<file path="src/rtl/tt_pkg.sv">
// Shared types and constants for the truth-table sweeper.
// Latency: n/a (declarations only).
// Backpressure: n/a.
package tt_pkg;

    // Default function input width and the resulting truth-table width.
    localparam int N_IN_DEF = 4;
    localparam int TBL_W    = 1 << N_IN_DEF;

    // Truth table of t = p q' r' s + r s', indexed by {p,q,r,s}.
    localparam logic [TBL_W-1:0] TT_REF_MASK = 16'h4644;

    typedef enum logic [1:0] {
        ST_IDLE   = 2'd0,
        ST_SETTLE = 2'd1,
        ST_SAMPLE = 2'd2,
        ST_DONE   = 2'd3
    } tt_state_e;

endpackage

</file>
<file path="src/rtl/truth_table_sweeper_if.sv">
// Bus between the sweeper and whoever controls it / hosts the function block.
// Latency: n/a (wires only).
// Backpressure: none; start is accepted only when the sweeper is idle.
// master: drives start/abort/expected and the function output f_in.
// slave : drives vec_out plus the status and result fields.
interface truth_table_sweeper_if
    import tt_pkg::*;
#(
    parameter int N_IN = N_IN_DEF
);
    localparam int TW = 1 << N_IN;

    logic            start;
    logic            abort;
    logic [TW-1:0]   expected;
    logic [N_IN-1:0] vec_out;
    logic            f_in;
    logic            busy;
    logic            done;
    logic [TW-1:0]   table_out;
    logic [TW-1:0]   mismatch;
    logic [N_IN:0]   err_count;
    logic [N_IN-1:0] first_fail;
    logic            pass;

    modport master (
        output start, abort, expected, f_in,
        input  vec_out, busy, done, table_out, mismatch, err_count, first_fail, pass
    );

    modport slave (
        input  start, abort, expected, f_in,
        output vec_out, busy, done, table_out, mismatch, err_count, first_fail, pass
    );

endinterface

</file>
<file path="src/rtl/tt_settle_timer.sv">
// Settle-time down-counter; expire_o high once a vector has been held long enough.
// Latency: expire_o rises SETTLE-1 enabled cycles after clr_i.
// Backpressure: none; counter freezes at zero until cleared again.
// Ports: clk, rst_n; clr_i reloads the count; en_i decrements; expire_o = count is zero.
module tt_settle_timer #(
    parameter int SETTLE = 2
) (
    input  logic clk,
    input  logic rst_n,
    input  logic clr_i,
    input  logic en_i,
    output logic expire_o
);
    localparam int CW   = (SETTLE > 1) ? $clog2(SETTLE) : 1;
    // The FSM's own SETTLE->SAMPLE transition consumes one cycle, so load SETTLE-1.
    localparam int LOAD = (SETTLE > 0) ? SETTLE - 1 : 0;

    logic [CW-1:0] cnt_q, cnt_d;

    always_comb begin
        cnt_d = cnt_q;
        if (clr_i) begin
            cnt_d = CW'(LOAD);
        end else if (en_i && (cnt_q != '0)) begin
            cnt_d = cnt_q - 1'b1;
        end
    end

    always_ff @(posedge clk or negedge rst_n) begin
        if (!rst_n) begin
            cnt_q <= '0;
        end else begin
            cnt_q <= cnt_d;
        end
    end

    assign expire_o = (cnt_q == '0);

endmodule

</file>
<file path="src/rtl/truth_table_sweeper.sv">
// Exhaustive truth-table sweep of a combinational function with settle time and result compare.
// Latency: start->done = 2^N_IN*(SETTLE+1)+1 cycles; each vector held SETTLE+1 cycles.
// Backpressure: start ignored unless idle; abort returns to idle from any busy/done state.
// Ports: clk, rst_n (async active-low); bus = slave side of truth_table_sweeper_if
//        (start/abort/expected/f_in in; vec_out/busy/done/table_out/mismatch/err_count/first_fail/pass out).
module truth_table_sweeper
    import tt_pkg::*;
#(
    parameter int N_IN   = N_IN_DEF,
    parameter int SETTLE = 2
) (
    input  logic                  clk,
    input  logic                  rst_n,
    truth_table_sweeper_if.slave  bus
);
    localparam int TW = 1 << N_IN;
    localparam tt_state_e ST_AFTER_VEC = (SETTLE == 0) ? ST_SAMPLE : ST_SETTLE;

    tt_state_e       state_q, state_d;
    logic [N_IN-1:0] idx_q, idx_d;
    logic [N_IN-1:0] vec_q, vec_d;
    logic [TW-1:0]   exp_q, exp_d;
    logic [TW-1:0]   tbl_q, tbl_d;
    logic [TW-1:0]   mis_q, mis_d;
    logic [N_IN:0]   err_q, err_d;
    logic [N_IN-1:0] ff_q, ff_d;
    logic            pass_q, pass_d;
    logic            tmr_clr, tmr_en, tmr_exp;
    logic            bit_mis;

    tt_settle_timer #(.SETTLE(SETTLE)) u_timer (
        .clk      (clk),
        .rst_n    (rst_n),
        .clr_i    (tmr_clr),
        .en_i     (tmr_en),
        .expire_o (tmr_exp)
    );

    assign bit_mis = bus.f_in ^ exp_q[idx_q];

    always_comb begin
        state_d = state_q;
        idx_d   = idx_q;
        vec_d   = vec_q;
        exp_d   = exp_q;
        tbl_d   = tbl_q;
        mis_d   = mis_q;
        err_d   = err_q;
        ff_d    = ff_q;
        pass_d  = pass_q;
        tmr_clr = 1'b0;
        tmr_en  = 1'b0;

        unique case (state_q)
            ST_IDLE: begin
                // abort wins over a simultaneous start
                if (bus.start && !bus.abort) begin
                    exp_d   = bus.expected;
                    tbl_d   = '0;
                    mis_d   = '0;
                    err_d   = '0;
                    ff_d    = '0;
                    pass_d  = 1'b0;
                    idx_d   = '0;
                    vec_d   = '0;
                    tmr_clr = 1'b1;
                    state_d = ST_AFTER_VEC;
                end
            end
            ST_SETTLE: begin
                if (bus.abort) begin
                    vec_d   = '0;
                    tmr_clr = 1'b1;
                    state_d = ST_IDLE;
                end else if (tmr_exp) begin
                    state_d = ST_SAMPLE;
                end else begin
                    tmr_en = 1'b1;
                end
            end
            ST_SAMPLE: begin
                if (bus.abort) begin
                    vec_d   = '0;
                    tmr_clr = 1'b1;
                    state_d = ST_IDLE;
                end else begin
                    tbl_d[idx_q] = bus.f_in;
                    mis_d[idx_q] = bit_mis;
                    if (bit_mis) begin
                        err_d = err_q + 1'b1;
                        // indices ascend, so the first error seen is the lowest one
                        if (err_q == '0) begin
                            ff_d = idx_q;
                        end
                    end
                    if (&idx_q) begin
                        // pass is resolved here so it is already valid while done is high
                        pass_d  = (err_d == '0);
                        state_d = ST_DONE;
                    end else begin
                        idx_d   = idx_q + 1'b1;
                        vec_d   = idx_q + 1'b1;
                        tmr_clr = 1'b1;
                        state_d = ST_AFTER_VEC;
                    end
                end
            end
            ST_DONE: begin
                vec_d   = '0;
                state_d = ST_IDLE;
            end
            default: begin
                vec_d   = '0;
                state_d = ST_IDLE;
            end
        endcase
    end

    always_ff @(posedge clk or negedge rst_n) begin
        if (!rst_n) begin
            state_q <= ST_IDLE;
            idx_q   <= '0;
            vec_q   <= '0;
            exp_q   <= '0;
            tbl_q   <= '0;
            mis_q   <= '0;
            err_q   <= '0;
            ff_q    <= '0;
            pass_q  <= 1'b0;
        end else begin
            state_q <= state_d;
            idx_q   <= idx_d;
            vec_q   <= vec_d;
            exp_q   <= exp_d;
            tbl_q   <= tbl_d;
            mis_q   <= mis_d;
            err_q   <= err_d;
            ff_q    <= ff_d;
            pass_q  <= pass_d;
        end
    end

    assign bus.vec_out    = vec_q;
    assign bus.busy       = (state_q == ST_SETTLE) || (state_q == ST_SAMPLE);
    assign bus.done       = (state_q == ST_DONE);
    assign bus.table_out  = tbl_q;
    assign bus.mismatch   = mis_q;
    assign bus.err_count  = err_q;
    assign bus.first_fail = ff_q;
    assign bus.pass       = pass_q;

endmodule
</file>
<file path="src/flat_wrapper.sv">
// flat-port wrapper written by rule: the top's interface ports become plain ports
module truth_table_sweeper_flat import tt_pkg::*;
#(
    parameter int N_IN   = N_IN_DEF,
    parameter int SETTLE = 2
)
  (clk, rst_n, bus_start, bus_abort, bus_expected, bus_f_in, bus_vec_out, bus_busy, bus_done, bus_table_out, bus_mismatch, bus_err_count, bus_first_fail, bus_pass);
  truth_table_sweeper_if #(.N_IN(N_IN)) bus_i ();
  input  logic clk;
  input  logic rst_n;
  input wire logic [$bits(bus_i.start)-1:0] bus_start;
  input wire logic [$bits(bus_i.abort)-1:0] bus_abort;
  input wire logic [$bits(bus_i.expected)-1:0] bus_expected;
  input wire logic [$bits(bus_i.f_in)-1:0] bus_f_in;
  output wire logic [$bits(bus_i.vec_out)-1:0] bus_vec_out;
  output wire logic [$bits(bus_i.busy)-1:0] bus_busy;
  output wire logic [$bits(bus_i.done)-1:0] bus_done;
  output wire logic [$bits(bus_i.table_out)-1:0] bus_table_out;
  output wire logic [$bits(bus_i.mismatch)-1:0] bus_mismatch;
  output wire logic [$bits(bus_i.err_count)-1:0] bus_err_count;
  output wire logic [$bits(bus_i.first_fail)-1:0] bus_first_fail;
  output wire logic [$bits(bus_i.pass)-1:0] bus_pass;
  assign bus_i.start = bus_start;
  assign bus_i.abort = bus_abort;
  assign bus_i.expected = bus_expected;
  assign bus_i.f_in = bus_f_in;
  assign bus_vec_out = bus_i.vec_out;
  assign bus_busy = bus_i.busy;
  assign bus_done = bus_i.done;
  assign bus_table_out = bus_i.table_out;
  assign bus_mismatch = bus_i.mismatch;
  assign bus_err_count = bus_i.err_count;
  assign bus_first_fail = bus_i.first_fail;
  assign bus_pass = bus_i.pass;
  truth_table_sweeper #(.N_IN(N_IN), .SETTLE(SETTLE)) u_core (.clk(clk), .rst_n(rst_n), .bus(bus_i));
endmodule
</file>
<file path="config.mk">
export PLATFORM = ihp-sg13g2
export DESIGN_NAME = truth_table_sweeper_flat
export DESIGN_NICKNAME = d
export VERILOG_FILES = /design/src/rtl/tt_pkg.sv /design/src/rtl/truth_table_sweeper_if.sv /design/src/rtl/tt_settle_timer.sv /design/src/rtl/truth_table_sweeper.sv /design/src/flat_wrapper.sv
export SDC_FILE = /design/constraint.sdc
export NUM_CORES = 1
export LEC_CHECK = 0
export BUFFER_PORTS_ARGS = -buffer_cell sg13g2_buf_4
export CAP_MARGIN = 20
export CORE_ASPECT_RATIO = 0.6
export CORE_MARGIN = 35
export CORE_UTILIZATION = 45
export DETAILED_ROUTE_END_ITERATION = 16
export PLACE_DENSITY = 0.66
export SKIP_CTS_REPAIR_TIMING = 1
export SYNTH_ARGS = -nofsm -noshare
export SYNTH_HDL_FRONTEND = slang
export SYNTH_HIERARCHICAL = 1
export SYNTH_SLANG_ARGS = --single-unit
</file>
<file path="constraint.sdc">
create_clock -name clk -period 1.7 [get_ports clk]
set_input_delay 0.085 -clock clk [delete_from_list [all_inputs] [get_ports clk]]
set_output_delay 0.085 -clock clk [all_outputs]
set_load 0.02 [all_outputs]
</file>
Yosys cells after proc, flatten, opt, wreduce, memory -nomap -nowiden
Cells that the tools add are included.
{"block": "totals", "reg_bits": 69, "in_bits": 21, "output_inout_bits": 48, "elab_cells": 94}
{"block": "op_classes", "addsub": 3, "n_lt_le_gt_ge": 2, "n_eq_ne": 12, "muxes": 48, "n_bitwise": 1, "n_reduce_logical": 18}
{"cell": "case mux 16 bit (2 select lines)", "count": 2}
{"cell": "2-to-1 mux 16 bit", "count": 3}
{"cell": "bitwise mux 16 bit", "count": 2}
{"cell": "2-to-1 mux 4 bit", "count": 8}
{"cell": "2-to-1 mux 5 bit", "count": 5}
{"cell": "case mux 4 bit (2 select lines)", "count": 2}
{"cell": "case mux 4 bit (4 select lines)", "count": 1}
{"cell": "2-to-1 mux 1 bit", "count": 14}
{"cell": "AND reduction 4 bit", "count": 3}
{"cell": "logical NOT 5 bit", "count": 2}
{"cell": "2-to-1 mux 2 bit", "count": 5}
{"cell": "case mux 5 bit (2 select lines)", "count": 1}
{"cell": "inequality test 2 x 1 -> 1 bit, second input constant", "count": 4}
{"cell": "case mux 2 bit (4 select lines)", "count": 1}
{"cell": "inequality test 2 bit, second input constant", "count": 3}
{"cell": "inequality test 3 bit, second input constant", "count": 2}
{"cell": "AND reduction 3 bit", "count": 2}
{"cell": "adder 5 x 1 -> 5 bit, second input constant", "count": 1}
{"cell": "< comparator 4 x 5 -> 1 bit, second input constant", "count": 1}
{"cell": "AND reduction 5 bit", "count": 1}
{"cell": "adder 4 x 1 -> 4 bit, second input constant", "count": 1}
{"cell": "binary-select mux 1 bit (select 4 bit)", "count": 1}
{"cell": "demux 1 bit (select 4 bit)", "count": 1}
{"cell": "equality test 2 bit, second input constant", "count": 2}
{"cell": "12 further kinds", "count": 16}

Longest topological paths before layout
Gate-level depths: netlist of run 1.
{"block": "depth", "ltp_word": 10, "mapped_depth": 9, "ltp_nobuf": 7}

Modules after synthesis
Netlist of run 1, hierarchy kept.
{"mod": "truth_table_sweeper", "n_inst": 1, "cells_each": 330, "area_per_inst_um2": 5978.2}
{"mod": "tt_settle_timer", "n_inst": 1, "cells_each": 4, "area_per_inst_um2": 74.4}

Least setup slack after synthesis of run 1
OpenSTA, ideal clock, no wires.
{"block": "synth_timing", "path_kind": "register to register", "from": "reg u_core.idx_q[3]", "to": "reg u_core.err_q[2] (netlist: u_core/bus.err_count[2])", "t_arrival_ns": 1.180, "t_required_ns": 1.578, "setup_slack_ns": 0.398, "path_stages_with_launch": 9, "path_buffers": 2, "synth_period_minus_slack_ns": 1.302, "cell_sequence": "dfrbpq_1 buf_8 mux2_1 mux4_1 xnor2_1 mux2_2 buf_4 nor2_2 mux2_1"}
{"block": "synth_between", "elab_chain_cells": 8}
{"item": "start, declared", "line_no": "truth_table_sweeper.sv:20", "text": "logic [N_IN-1:0] idx_q, idx_d;"}
{"item": "start signal, assigned", "line_no": "truth_table_sweeper.sv:132", "text": "idx_q <= idx_d;"}
{"item": "binary-select mux 1 bit (select 4 bit)", "line_no": "truth_table_sweeper.sv:39", "text": "assign bit_mis = bus.f_in ^ exp_q[idx_q];"}
{"item": "2-to-1 mux 1 bit (implied by the code)", "line_no": "truth_table_sweeper.sv:39"}
{"item": "bitwise XOR 1 bit", "line_no": "truth_table_sweeper.sv:39"}
{"item": "2-to-1 mux 5 bit", "line_no": "truth_table_sweeper.sv:89", "text": "if (bit_mis) begin"}
{"item": "2-to-1 mux 5 bit", "line_no": "truth_table_sweeper.sv:82", "text": "if (bus.abort) begin"}
{"item": "2-to-1 mux 5 bit", "line_no": "truth_table_sweeper.sv:54", "text": "unique case (state_q)"}
{"item": "2-to-1 mux 5 bit", "line_no": "truth_table_sweeper.sv:82"}
{"item": "case mux 5 bit (2 select lines)", "line_no": "truth_table_sweeper.sv:54"}
{"item": "end signal, assigned", "line_no": "truth_table_sweeper.sv:137", "text": "err_q <= err_d;"}
{"item": "end, declared", "line_no": "truth_table_sweeper.sv:25", "text": "logic [N_IN:0] err_q, err_d;"}
Every way passes these cells. The select of a mux whose other input is x is not followed.
A chain may end at the register's enable or synchronous reset.

Final worst setup path of run 1
{"block": "layout_timing", "from": "reg u_core.idx_q[3]", "to": "reg u_core.err_q[4] (netlist: u_core/bus.err_count[4])"}
The elaborated chain is that of the path after synthesis.

==> results of run 1 <==
-- layer usage --
| metal | track usage | vias to the layer above |
|---|---|---|
| Metal1 | - | 1474 |
| Metal2 | 0.110 | 1320 |
| Metal3 | 0.101 | 51 |
| Metal4 | 0 | 0 |
| Metal5 | 0 | - |
-- cells by family (layout without fill, tap and decap cells) --
family | Yosys count | count (layout)
and+or+nand+nor | 139 | 139
muxes | 32 | 32
buffers and inverters | 34 | 172
xor gates and xnor gates | 4 | 4
DFF | 69 | 69
AOI/OAI and AO/OA | 56 | 56
-- worst max path at each step --
| stage | startpoint | endpoint | slack, ns | cells past startpoint |
|---|---|---|---|---|
| detailed placement | u_core/idx_q[3] | u_core/bus.err_count[4] | 0.14 | 8 |
| finish | u_core/idx_q[3] | u_core/bus.err_count[4] | 0.13 | 8 |
| global placement | u_core/idx_q[3] | u_core/bus.err_count[4] | 0.20 | 8 |
| CTS | u_core/idx_q[3] | u_core/bus.err_count[4] | 0.13 | 8 |
| floorplan | u_core/idx_q[3] | u_core/bus.err_count[2] | 0.40 | 8 |
| global route | u_core/idx_q[3] | u_core/bus.err_count[3] | 0.05 | 8 |
-- state kept, by name (all words and copies together), names as in the netlist --
register	cells
u_core/bus.err_count	5
u_core/exp_q	16
u_core/bus.first_fail	4
u_core/state_q	2
u_core/bus.table_out	16
u_core/bus.mismatch	16
u_core/bus.vec_out	4
u_core/bus.pass	1
u_core/u_timer/cnt_q	1
u_core/idx_q	4
-- metrics by stage --
step | cells | setup slack [ns] | area [um2] | hold slack, ns | util
CTS | 455 | 0.133 | 7990 | -0.0320 | 0.615
floorplan | 334 | 0.398 | 6050 | 0.182 | -
finish | 472 | 0.127 | 8260 | 0.0407 | 0.637
detailed placement | 427 | 0.139 | 7180 | 0.272 | 0.553
global placement | 427 | 0.199 | 7180 | 0.275 | 0.553
global route | 472 | 0.0504 | 8260 | 0.0504 | 0.637
-- critical path: stages, from the launching register on --
cell and delay (ns):
dfrbpq_1 0.20, buf_2 0.16, mux2_1 0.19, mux4_1 0.20, xnor2_1 0.11, mux2_2 0.18, buf_1 0.15, or4_1 0.22
nand3_1 0.04
-- final cells by class --
| type | instances | area (um2) |
|---|---|---|
| Fill cell | 628 | 4720 |
| Sequential cell | 69 | 3380 |
| Multi-Input combinational cell | 231 | 2400 |
| Timing Repair Buffer | 130 | 1600 |
| Clock buffer | 17 | 749 |
| Inverter | 14 | 81.6 |
| Clock inverter | 11 | 59.9 |
-- power by group --
part / switching [mW] / internal [mW]
clock network: 0.577 / 1.42
registers: 0.0765 / 2.40
logic: 0.233 / 0.251
-- placed cells by master (no fill, tap or decap), types with 2 or more instances in the layout --
master and instances:
nor3_1 6, inv_1 24, or4_1 3, nor4_1 2
and2_1 16, a21o_1 3, buf_1 42, a22oi_1 7
dfrbpq_1 69, dlygate4sd3_1 17, nor2_1 12, nand2b_1 4
buf_16 16, or2_1 2, a21oi_1 5, buf_2 3
nand2_1 47, nand4_1 2, nor2b_1 4, o21ai_1 41
mux4_1 2, xnor2_1 3, nand3_1 39, mux2_1 29
buf_4 68
==> results.py, run 1 <==
metrics = {
    "outcome": {
        "status": "finished with violations",
        "violations": "fanout limit",
    },
    "power_and_ir_drop": {
        "vdd_drop_max_v": 0.0156,
        "finalPower_mw": 4.96,
        "power.leakage_nw": 367,
        "p_per_area_mw_per_mm2": 601,
    },
    "placed_design": {
        "io_buffer_count": 68,
        "gp_congestion": 0.515,
        "dpl.hpwl_um": 11100,
    },
    "synth": {
        "synth_cells": 334,
        "yosys.area_share.simple": 0.195,
        "synth-xor-area-share": 0.00959,
        "syn_area_mm2": 0.00605,
        "ys_seq_elements": 69,
        "syn_area_per_cell_um2": 18.1,
        "synth_comb_area_leader": "simple AND/OR/NAND/NOR gates",
        "synthMuxAreaShare": 0.103,
        "synth-compound-area-share": 0.0878,
        "yosysTopAreaCell": "dfrbpq_1",
        "yosysMostFrequentCell": "dfrbpq_1",
        "synthTopCellsByArea": "dfrbpq_1 56%, mux2_1 8.7%, o21ai_1 6.1%, nand3_1 5.8%, nand2_1 5.6%",
        "ys_top_cells_by_count": "69 x dfrbpq_1, 47 x nand2_1, 41 x o21ai_1",
        "yosysTopAreaCellShare": 0.558,
        "ys_seq_area_frac": 0.558,
        "synth_flop_cell": "dfrbpq_1",
        "syn_nets": 355,
        "synth_cell_type_count": 29,
        "yosys_warnings": 5,
    },
    "grt": {
        "grt_max_degree": 17,
        "grt_pass1_wl_um": 20900,
        "first_global_vias": 2966,
        "track_usage": 0.0527,
        "antenna_found_initial": 0,
        "grt_overflow_total": 0,
    },
    "flow_run": {
        "max_cap_viol_count": 0,
    },
    "min_path": {
        "min_to": "u_core/bus.table_out[13]",
        "min-delay-start": "bus_f_in",
        "worstHoldPathCells": 4,
        "hold_path_class": "input port to flip-flop",
    },
    "timing": {
        "finalMaxSlewViolations": 0,
        "tightest_slew_ns": 0.377,
        "drv_fanout": 1,
        "relSlewSlack": 0.850,
        "tns_ns": 0,
        "min_period_ns": 1.57,
        "clock.fmax_ghz": 0.636,
        "hold_violations": 0,
        "rsz0062_at_grt": "false",
        "finClkSkew_ns": 0.00606,
        "finalCritPeriodShare": 0.925,
        "setup_viol": 0,
    },
    "route": {
        "antenna_left": 0,
        "top_layer_used": "Metal4",
        "wl_per_cell_um": 30.1,
        "viasPerCell": 6.03,
        "via_count": 2845,
        "first_pass_iters": 4,
        "wl_um": 14200,
        "wl_metal4_um": 205,
        "drt_iter0_drc": 161,
        "wl_metal3_um": 7220,
        "drc": 0,
        "wl_metal2_um": 6770,
    },
    "floorplanning": {
        "die_h_um": 160,
        "start_util": 0.466,
        "die_w_um": 220,
        "dieArea_mm2": 0.0351,
        "io_pins": 69,
        "core_area_mm2": 0.0130,
        "fp-row-count": 23,
        "tap_cells": 0,
    },
    "critical_path": {
        "critPathCaptureType": "flip-flop",
        "rrSetupSlack_ns": 0.13,
        "start_kind": "flip-flop",
        "critical_path.max_fanout": 8,
        "critical_path_required_ns": 1.87,
        "r2r_end": "u_core/bus.err_count[4]",
        "path_class": "flip-flop to flip-flop",
        "arrival_ns": 1.75,
        "r2r.worst_path.cells": 8,
        "timing.rr.start": "u_core/idx_q[3]",
    },
    "layout": {
        "drive_gt1_frac": 0.193,
        "fin_nets": 484,
        "antennaDiodeCount": 0,
        "synthToLayoutAreaGrowth_pct": 36.5,
    },
    "clocking": {
        "cts-root-buf": "buf_8",
        "cts_buffers": 17,
        "clock_latency_ns": 0.29,
        "clock_path_buffers": 2,
        "path_clk_slew_ns": 0.03,
        "tritoncts": "built",
        "cts_sinks": 69,
        "cts_max_level": 4,
    },
}
Note: power is estimated with default switching activity, not from simulation.
==> run 2, diff against run 1 <==
Settings changed: ABC_AREA set to 1.
==> run 2 against run 1 <==
Effect of this change:
- the run still ends with fanout limit unresolved
- register-to-register slack about the same
- combinational power rose by 90%
- sequential share of layout area increased by 0.062 points
- clock power about the same
- via count decreased by 0.14%
- first-iteration DRC count is 44% lower
- highest routed layer unchanged
- routed wire length is 5.4% lower
- clock-buffer cell count unchanged
- critical endpoint is now u_core/bus.pass
- sequential power increased by 8.9%
==> results.py, run 2 <==
metrics = {
    "outcome": {
        "status": "finished with violations",
        "violations": "fanout limit",
    },
    "synth": {
        "synth_cells": 375,
        "synth_cell_type_count": 22,
        "synthTopCellsByArea": "dfrbpq_1 55%, nand2_1 6.4%, o21ai_1 5.2%, mux2_1 4.8%, inv_1 4.6%",
        "yosysTopAreaCell": "dfrbpq_1",
        "syn_area_per_cell_um2": 16.3,
        "ys_seq_area_frac": 0.554,
        "ys_top_cells_by_count": "69 x dfrbpq_1, 54 x nand2_1, 52 x inv_1",
        "yosys_warnings": 5,
        "ys_seq_elements": 69,
        "synth_flop_cell": "dfrbpq_1",
        "syn_area_mm2": 0.00610,
        "yosysTopAreaCellShare": 0.554,
        "syn_nets": 396,
        "yosysMostFrequentCell": "dfrbpq_1",
    },
    "route": {
        "via_count": 2841,
        "antenna_left": 0,
        "drt_iter0_drc": 90,
        "first_pass_iters": 4,
        "wl_um": 13400,
        "viasPerCell": 5.59,
        "wl_per_cell_um": 26.4,
        "drc": 0,
    },
    "timing": {
        "clock.fmax_ghz": 0.635,
        "setup_viol": 0,
        "tightest_slew_ns": 0.386,
        "tns_ns": 0,
        "whs_ns": 0.0270,
        "rsz0062_at_grt": "false",
        "drv_fanout": 1,
        "relSlewSlack": 0.846,
        "finalCritPeriodShare": 0.927,
        "finClkSkew_ns": 0.00324,
        "hold_violations": 0,
        "finalMaxSlewViolations": 0,
        "min_period_ns": 1.58,
    },
    "min_path": {
        "hold_path_class": "input port to flip-flop",
    },
    "power_and_ir_drop": {
        "power.leakage_nw": 363,
        "p_per_area_mw_per_mm2": 680,
        "vdd_drop_max_v": 0.0100,
        "finalPower_mw": 5.62,
    },
    "clocking": {
        "path_clk_slew_ns": 0.03,
        "cts-root-buf": "buf_8",
        "cts_sinks": 69,
        "cts_buffers": 17,
        "cts_max_level": 4,
        "clock_path_buffers": 2,
        "tritoncts": "built",
        "clock_latency_ns": 0.29,
    },
    "critical_path": {
        "critical_path_required_ns": 1.88,
        "arrival_ns": 1.75,
        "critPathCaptureType": "flip-flop",
        "start_kind": "flip-flop",
        "critical_path.max_fanout": 7,
        "path_class": "flip-flop to flip-flop",
    },
    "layout": {
        "antennaDiodeCount": 0,
        "synthToLayoutAreaGrowth_pct": 35.5,
        "fillers": 663,
        "final_common_cell": "buf_4",
        "final_cell_mix": "68 x buf_4, 67 x dfrbpq_1, 63 x inv_1, 54 x nand2_1, 38 x nor2_1",
        "drive_gt1_frac": 0.205,
        "utilization": 0.634,
        "fin_nets": 520,
    },
    "grt": {
        "grt_overflow_total": 0,
        "track_usage": 0.0508,
        "antenna_found_initial": 0,
        "first_global_vias": 3043,
        "grt_max_degree": 17,
        "grt_pass1_wl_um": 20200,
    },
    "floorplanning": {
        "core_area_mm2": 0.0130,
        "die_h_um": 160,
        "tap_cells": 0,
        "start_util": 0.468,
        "fp-row-count": 23,
        "die_w_um": 220,
        "dieArea_mm2": 0.0353,
        "io_pins": 69,
    },
    "placed_design": {
        "io_buffer_count": 68,
        "gp_congestion": 0.510,
        "dpl.hpwl_um": 10800,
    },
    "flow_run": {
        "max_cap_viol_count": 0,
    },
}
-- run 2: layout make-up --
| cell class | instances | area, um2 | share of cell area |
|---|---|---|---|
| Clock buffer | 17 | 749 | 0.0907 |
| Sequential cell | 69 | 3380 | 0.410 |
| Inverter | 55 | 316 | 0.0382 |
| Multi-Input combinational cell | 240 | 2260 | 0.274 |
| Clock inverter | 11 | 59.9 | 0.00725 |
| Timing Repair Buffer | 116 | 1490 | 0.181 |
-- run 2: critical path, cell delays in order, from the launching register on --
cell and delay [ns]:
dfrbpq_2 0.24, buf_1 0.13, nand3_1 0.06, nand2_1 0.07, nor2_1 0.07, nor2b_1 0.05, nor2_2 0.07, nand3_1 0.15
nand2_2 0.13, nand3_1 0.14, nor2_2 0.10, nand2_2 0.07, xnor2_1 0.10, nand2_1 0.05, nand2_1 0.04
-- run 2: per-stage QoR --
stage          setup slack (ns)  std cells  cell area, um2
6_report                  0.125        508            8260
5_1_grt                  0.0125        508            8260
4_1_cts                   0.102        491            7980
3_5_place_dp              0.103        463            7170
3_3_place_gp              0.187        463            7170
2_1_floorplan             0.366        375            6100
-- run 2: kinds of logic (layout without fill, tap and decap cells) --
logic type,Yosys count,in the layout,synth area share
DFF,69,69,0.554
xor gates and xnor gates,5,5,0.0119
buffers and inverters,66,199,0.0750
muxes,16,16,0.0476
AOI/OAI and AO/OA,66,66,0.107
and+or+nand+nor,153,153,0.204
-- run 2: metal layers --
| metal | vias up | global-route usage | wire (um) |
|---|---|---|---|
| Metal3 | 15 | 0.100 | 7150 |
| Metal5 | - | 0 | 0 |
| Metal1 | 1522 | - | - |
| Metal2 | 1304 | 0.103 | 6230 |
| Metal4 | 0 | 0 | 47 |
-- run 2: where the power goes --
group,switching [mW],internal (mW)
clock,0.569,1.42
combinational,0.546,0.376
sequential,0.134,2.57
-- run 2: path summary, 6_finish.rpt --
path	startpoint	endpoint	slack (ns)	cells after the start
min	bus_abort	u_core/state_q[1]	0.03	3
min in group asynchronous	rst_n	u_core/bus.table_out[8]	0.37	2
max in group asynchronous	rst_n	u_core/bus.first_fail[2]	0.76	4
max reg2reg	u_core/idx_q[0]	u_core/bus.pass	0.12	14
max	u_core/idx_q[0]	u_core/bus.pass	0.12	14
min reg2reg	u_core/u_timer/cnt_q	u_core/u_timer/cnt_q	0.29	2
==> run 3, diff against run 2 <==
Settings changed: CORE_ASPECT_RATIO 0.6 to not set.
==> run 3 against run 2 <==
Effect of this change:
- critical path depth up 1
- clock skew is 0.0082 ns higher
- the flow still finishes with violations (fanout limit)
- clock-buffer cell count stayed put
- largest cell class unchanged
- sequential share of layout area rose by 1.6 points
- flip-flop and latch count is the same
- first-iteration DRC count is 26% higher
- highest routed layer unchanged
- critical path type unchanged
- combinational power decreased by 2%
==> results.py, run 3 (synthesis gave the netlist of run 2 again) <==
metrics = {
    "outcome": {
        "status": "finished with violations",
        "violations": "fanout limit",
    },
    "timing": {
        "drv_fanout": 1,
        "finalCritPeriodShare": 0.891,
        "min_period_ns": 1.51,
        "clock.fmax_ghz": 0.660,
        "setup_viol": 0,
        "relSlewSlack": 0.884,
        "hold_violations": 0,
        "finClkSkew_ns": 0.0114,
        "finalMaxSlewViolations": 0,
        "tightest_slew_ns": 0.290,
        "tns_ns": 0,
        "rsz0062_at_grt": "false",
    },
    "power_and_ir_drop": {
        "vdd_drop_max_v": 0.0103,
        "p_per_area_mw_per_mm2": 602,
        "power.leakage_nw": 386,
    },
    "route": {
        "viasPerCell": 5.62,
        "drt_iter0_drc": 113,
        "wl_um": 13200,
        "wl_per_cell_um": 25.7,
        "via_count": 2878,
        "drc": 0,
        "first_pass_iters": 4,
        "antenna_left": 0,
    },
    "placed_design": {
        "place_area_mm2": 0.00719,
        "dpl.hpwl_um": 10600,
        "io_buffer_count": 68,
        "gp_congestion": 0.506,
    },
    "min_path": {
        "hold_path_class": "input port to flip-flop",
        "min-delay-start": "bus_start",
    },
    "clocking": {
        "cts_buffers": 17,
        "path_clk_slew_ns": 0.03,
        "tritoncts": "built",
        "clock_path_buffers": 2,
        "clock_latency_ns": 0.34,
        "cts_sinks": 69,
        "cts-root-buf": "buf_4",
        "cts_max_level": 4,
    },
    "layout": {
        "fin_nets": 524,
        "antennaDiodeCount": 0,
        "seqCellArea_mm2": 0.00338,
        "fillers": 688,
        "final_cell_mix": "69 x buf_4, 67 x dfrbpq_1, 63 x inv_1, 54 x nand2_1, 38 x nor2_1",
        "stdcell_area_mm2": 0.00795,
        "multiInputGateArea_mm2": 0.00226,
        "drive_gt1_frac": 0.205,
        "final_common_cell": "buf_4",
        "utilization": 0.604,
        "synthToLayoutAreaGrowth_pct": 30.4,
    },
    "floorplanning": {
        "die_w_um": 186,
        "tap_cells": 0,
        "io_pins": 69,
        "fp-row-count": 30,
        "dieArea_mm2": 0.0347,
        "core_area_mm2": 0.0132,
        "start_util": 0.463,
        "die_h_um": 186,
    },
    "critical_path": {
        "critPathCaptureType": "flip-flop",
        "start_kind": "flip-flop",
        "crit_start": "u_core/idx_q[1]",
        "r2r_end": "u_core/bus.pass",
        "timing.rr.start": "u_core/idx_q[1]",
        "cp-endpoint": "u_core/bus.pass",
        "rrSetupSlack_ns": 0.19,
        "arrival_ns": 1.73,
        "critical_path.max_fanout": 8,
        "path_class": "flip-flop to flip-flop",
        "critical_path_required_ns": 1.91,
        "r2r.worst_path.cells": 15,
    },
    "grt": {
        "grt_pass1_wl_um": 19900,
        "track_usage": 0.0523,
        "antenna_found_initial": 0,
        "first_global_vias": 2969,
        "grt_overflow_total": 0,
        "grt_max_degree": 17,
    },
    "flow_run": {
        "max_cap_viol_count": 0,
    },
}
-- run 3: per-stage QoR --
stage	std cells	hold WS, ns	worst slack, ns	total power [mW]
floorplan	375	0.182	0.366	3.34
global placement	465	0.275	0.189	3.59
detailed placement	465	0.280	0.144	3.61
CTS	493	-0.0752	0.131	4.80
global route	512	0.284	0.00813	5.03
finish	512	0.264	0.186	4.78
-- run 3: layer usage --
metal   track usage  vias to the layer above  part of all wire  routed length [um]
Metal2        0.127                     1274              0.52                6910
Metal5            0                        -                 0                   0
Metal4      0.00281                        0             0.038                 506
Metal1            -                     1539                 -                   -
Metal3       0.0837                       65              0.44                5760
-- run 3: layout make-up --
class / count / area share
flip-flops and latches: 69 / 0.426
clock buffers: 17 / 0.0493
clock inverters: 11 / 0.00753
repair buffers: 120 / 0.194
multi-input cells: 240 / 0.284
inverters: 55 / 0.0397
-- run 3: worst min-delay path by stage --
stage                     cells past startpoint                       to
after global routing                          5    u_core/bus.vec_out[3]
after CTS                                     2          u_core/exp_q[2]
after detailed placement                      2         u_core/exp_q[14]
final                                         5    u_core/bus.vec_out[3]
after floorplan                               0  u_core/bus.err_count[0]
after global placement                        2     u_core/u_timer/cnt_q
-- run 3: critical path, cell delays in order, from the launching register on --
cell and delay (ns):
dfrbpq_2 0.23, buf_1 0.11, nand3_1 0.11, nand2_1 0.06, nor2_1 0.04, nor2_1 0.07
nor2_2 0.05, nand2_1 0.05, nand2_2 0.06, nand2_2 0.08, nand3_1 0.14, nor2_2 0.10
nand2_2 0.08, xnor2_1 0.11, nand2_1 0.05, nand2_1 0.04
-- run 3: where the power goes --
group	internal [mW]	switching, mW
registers	2.57	0.136
logic	0.380	0.522
clock network	0.728	0.453
total	3.67	1.11
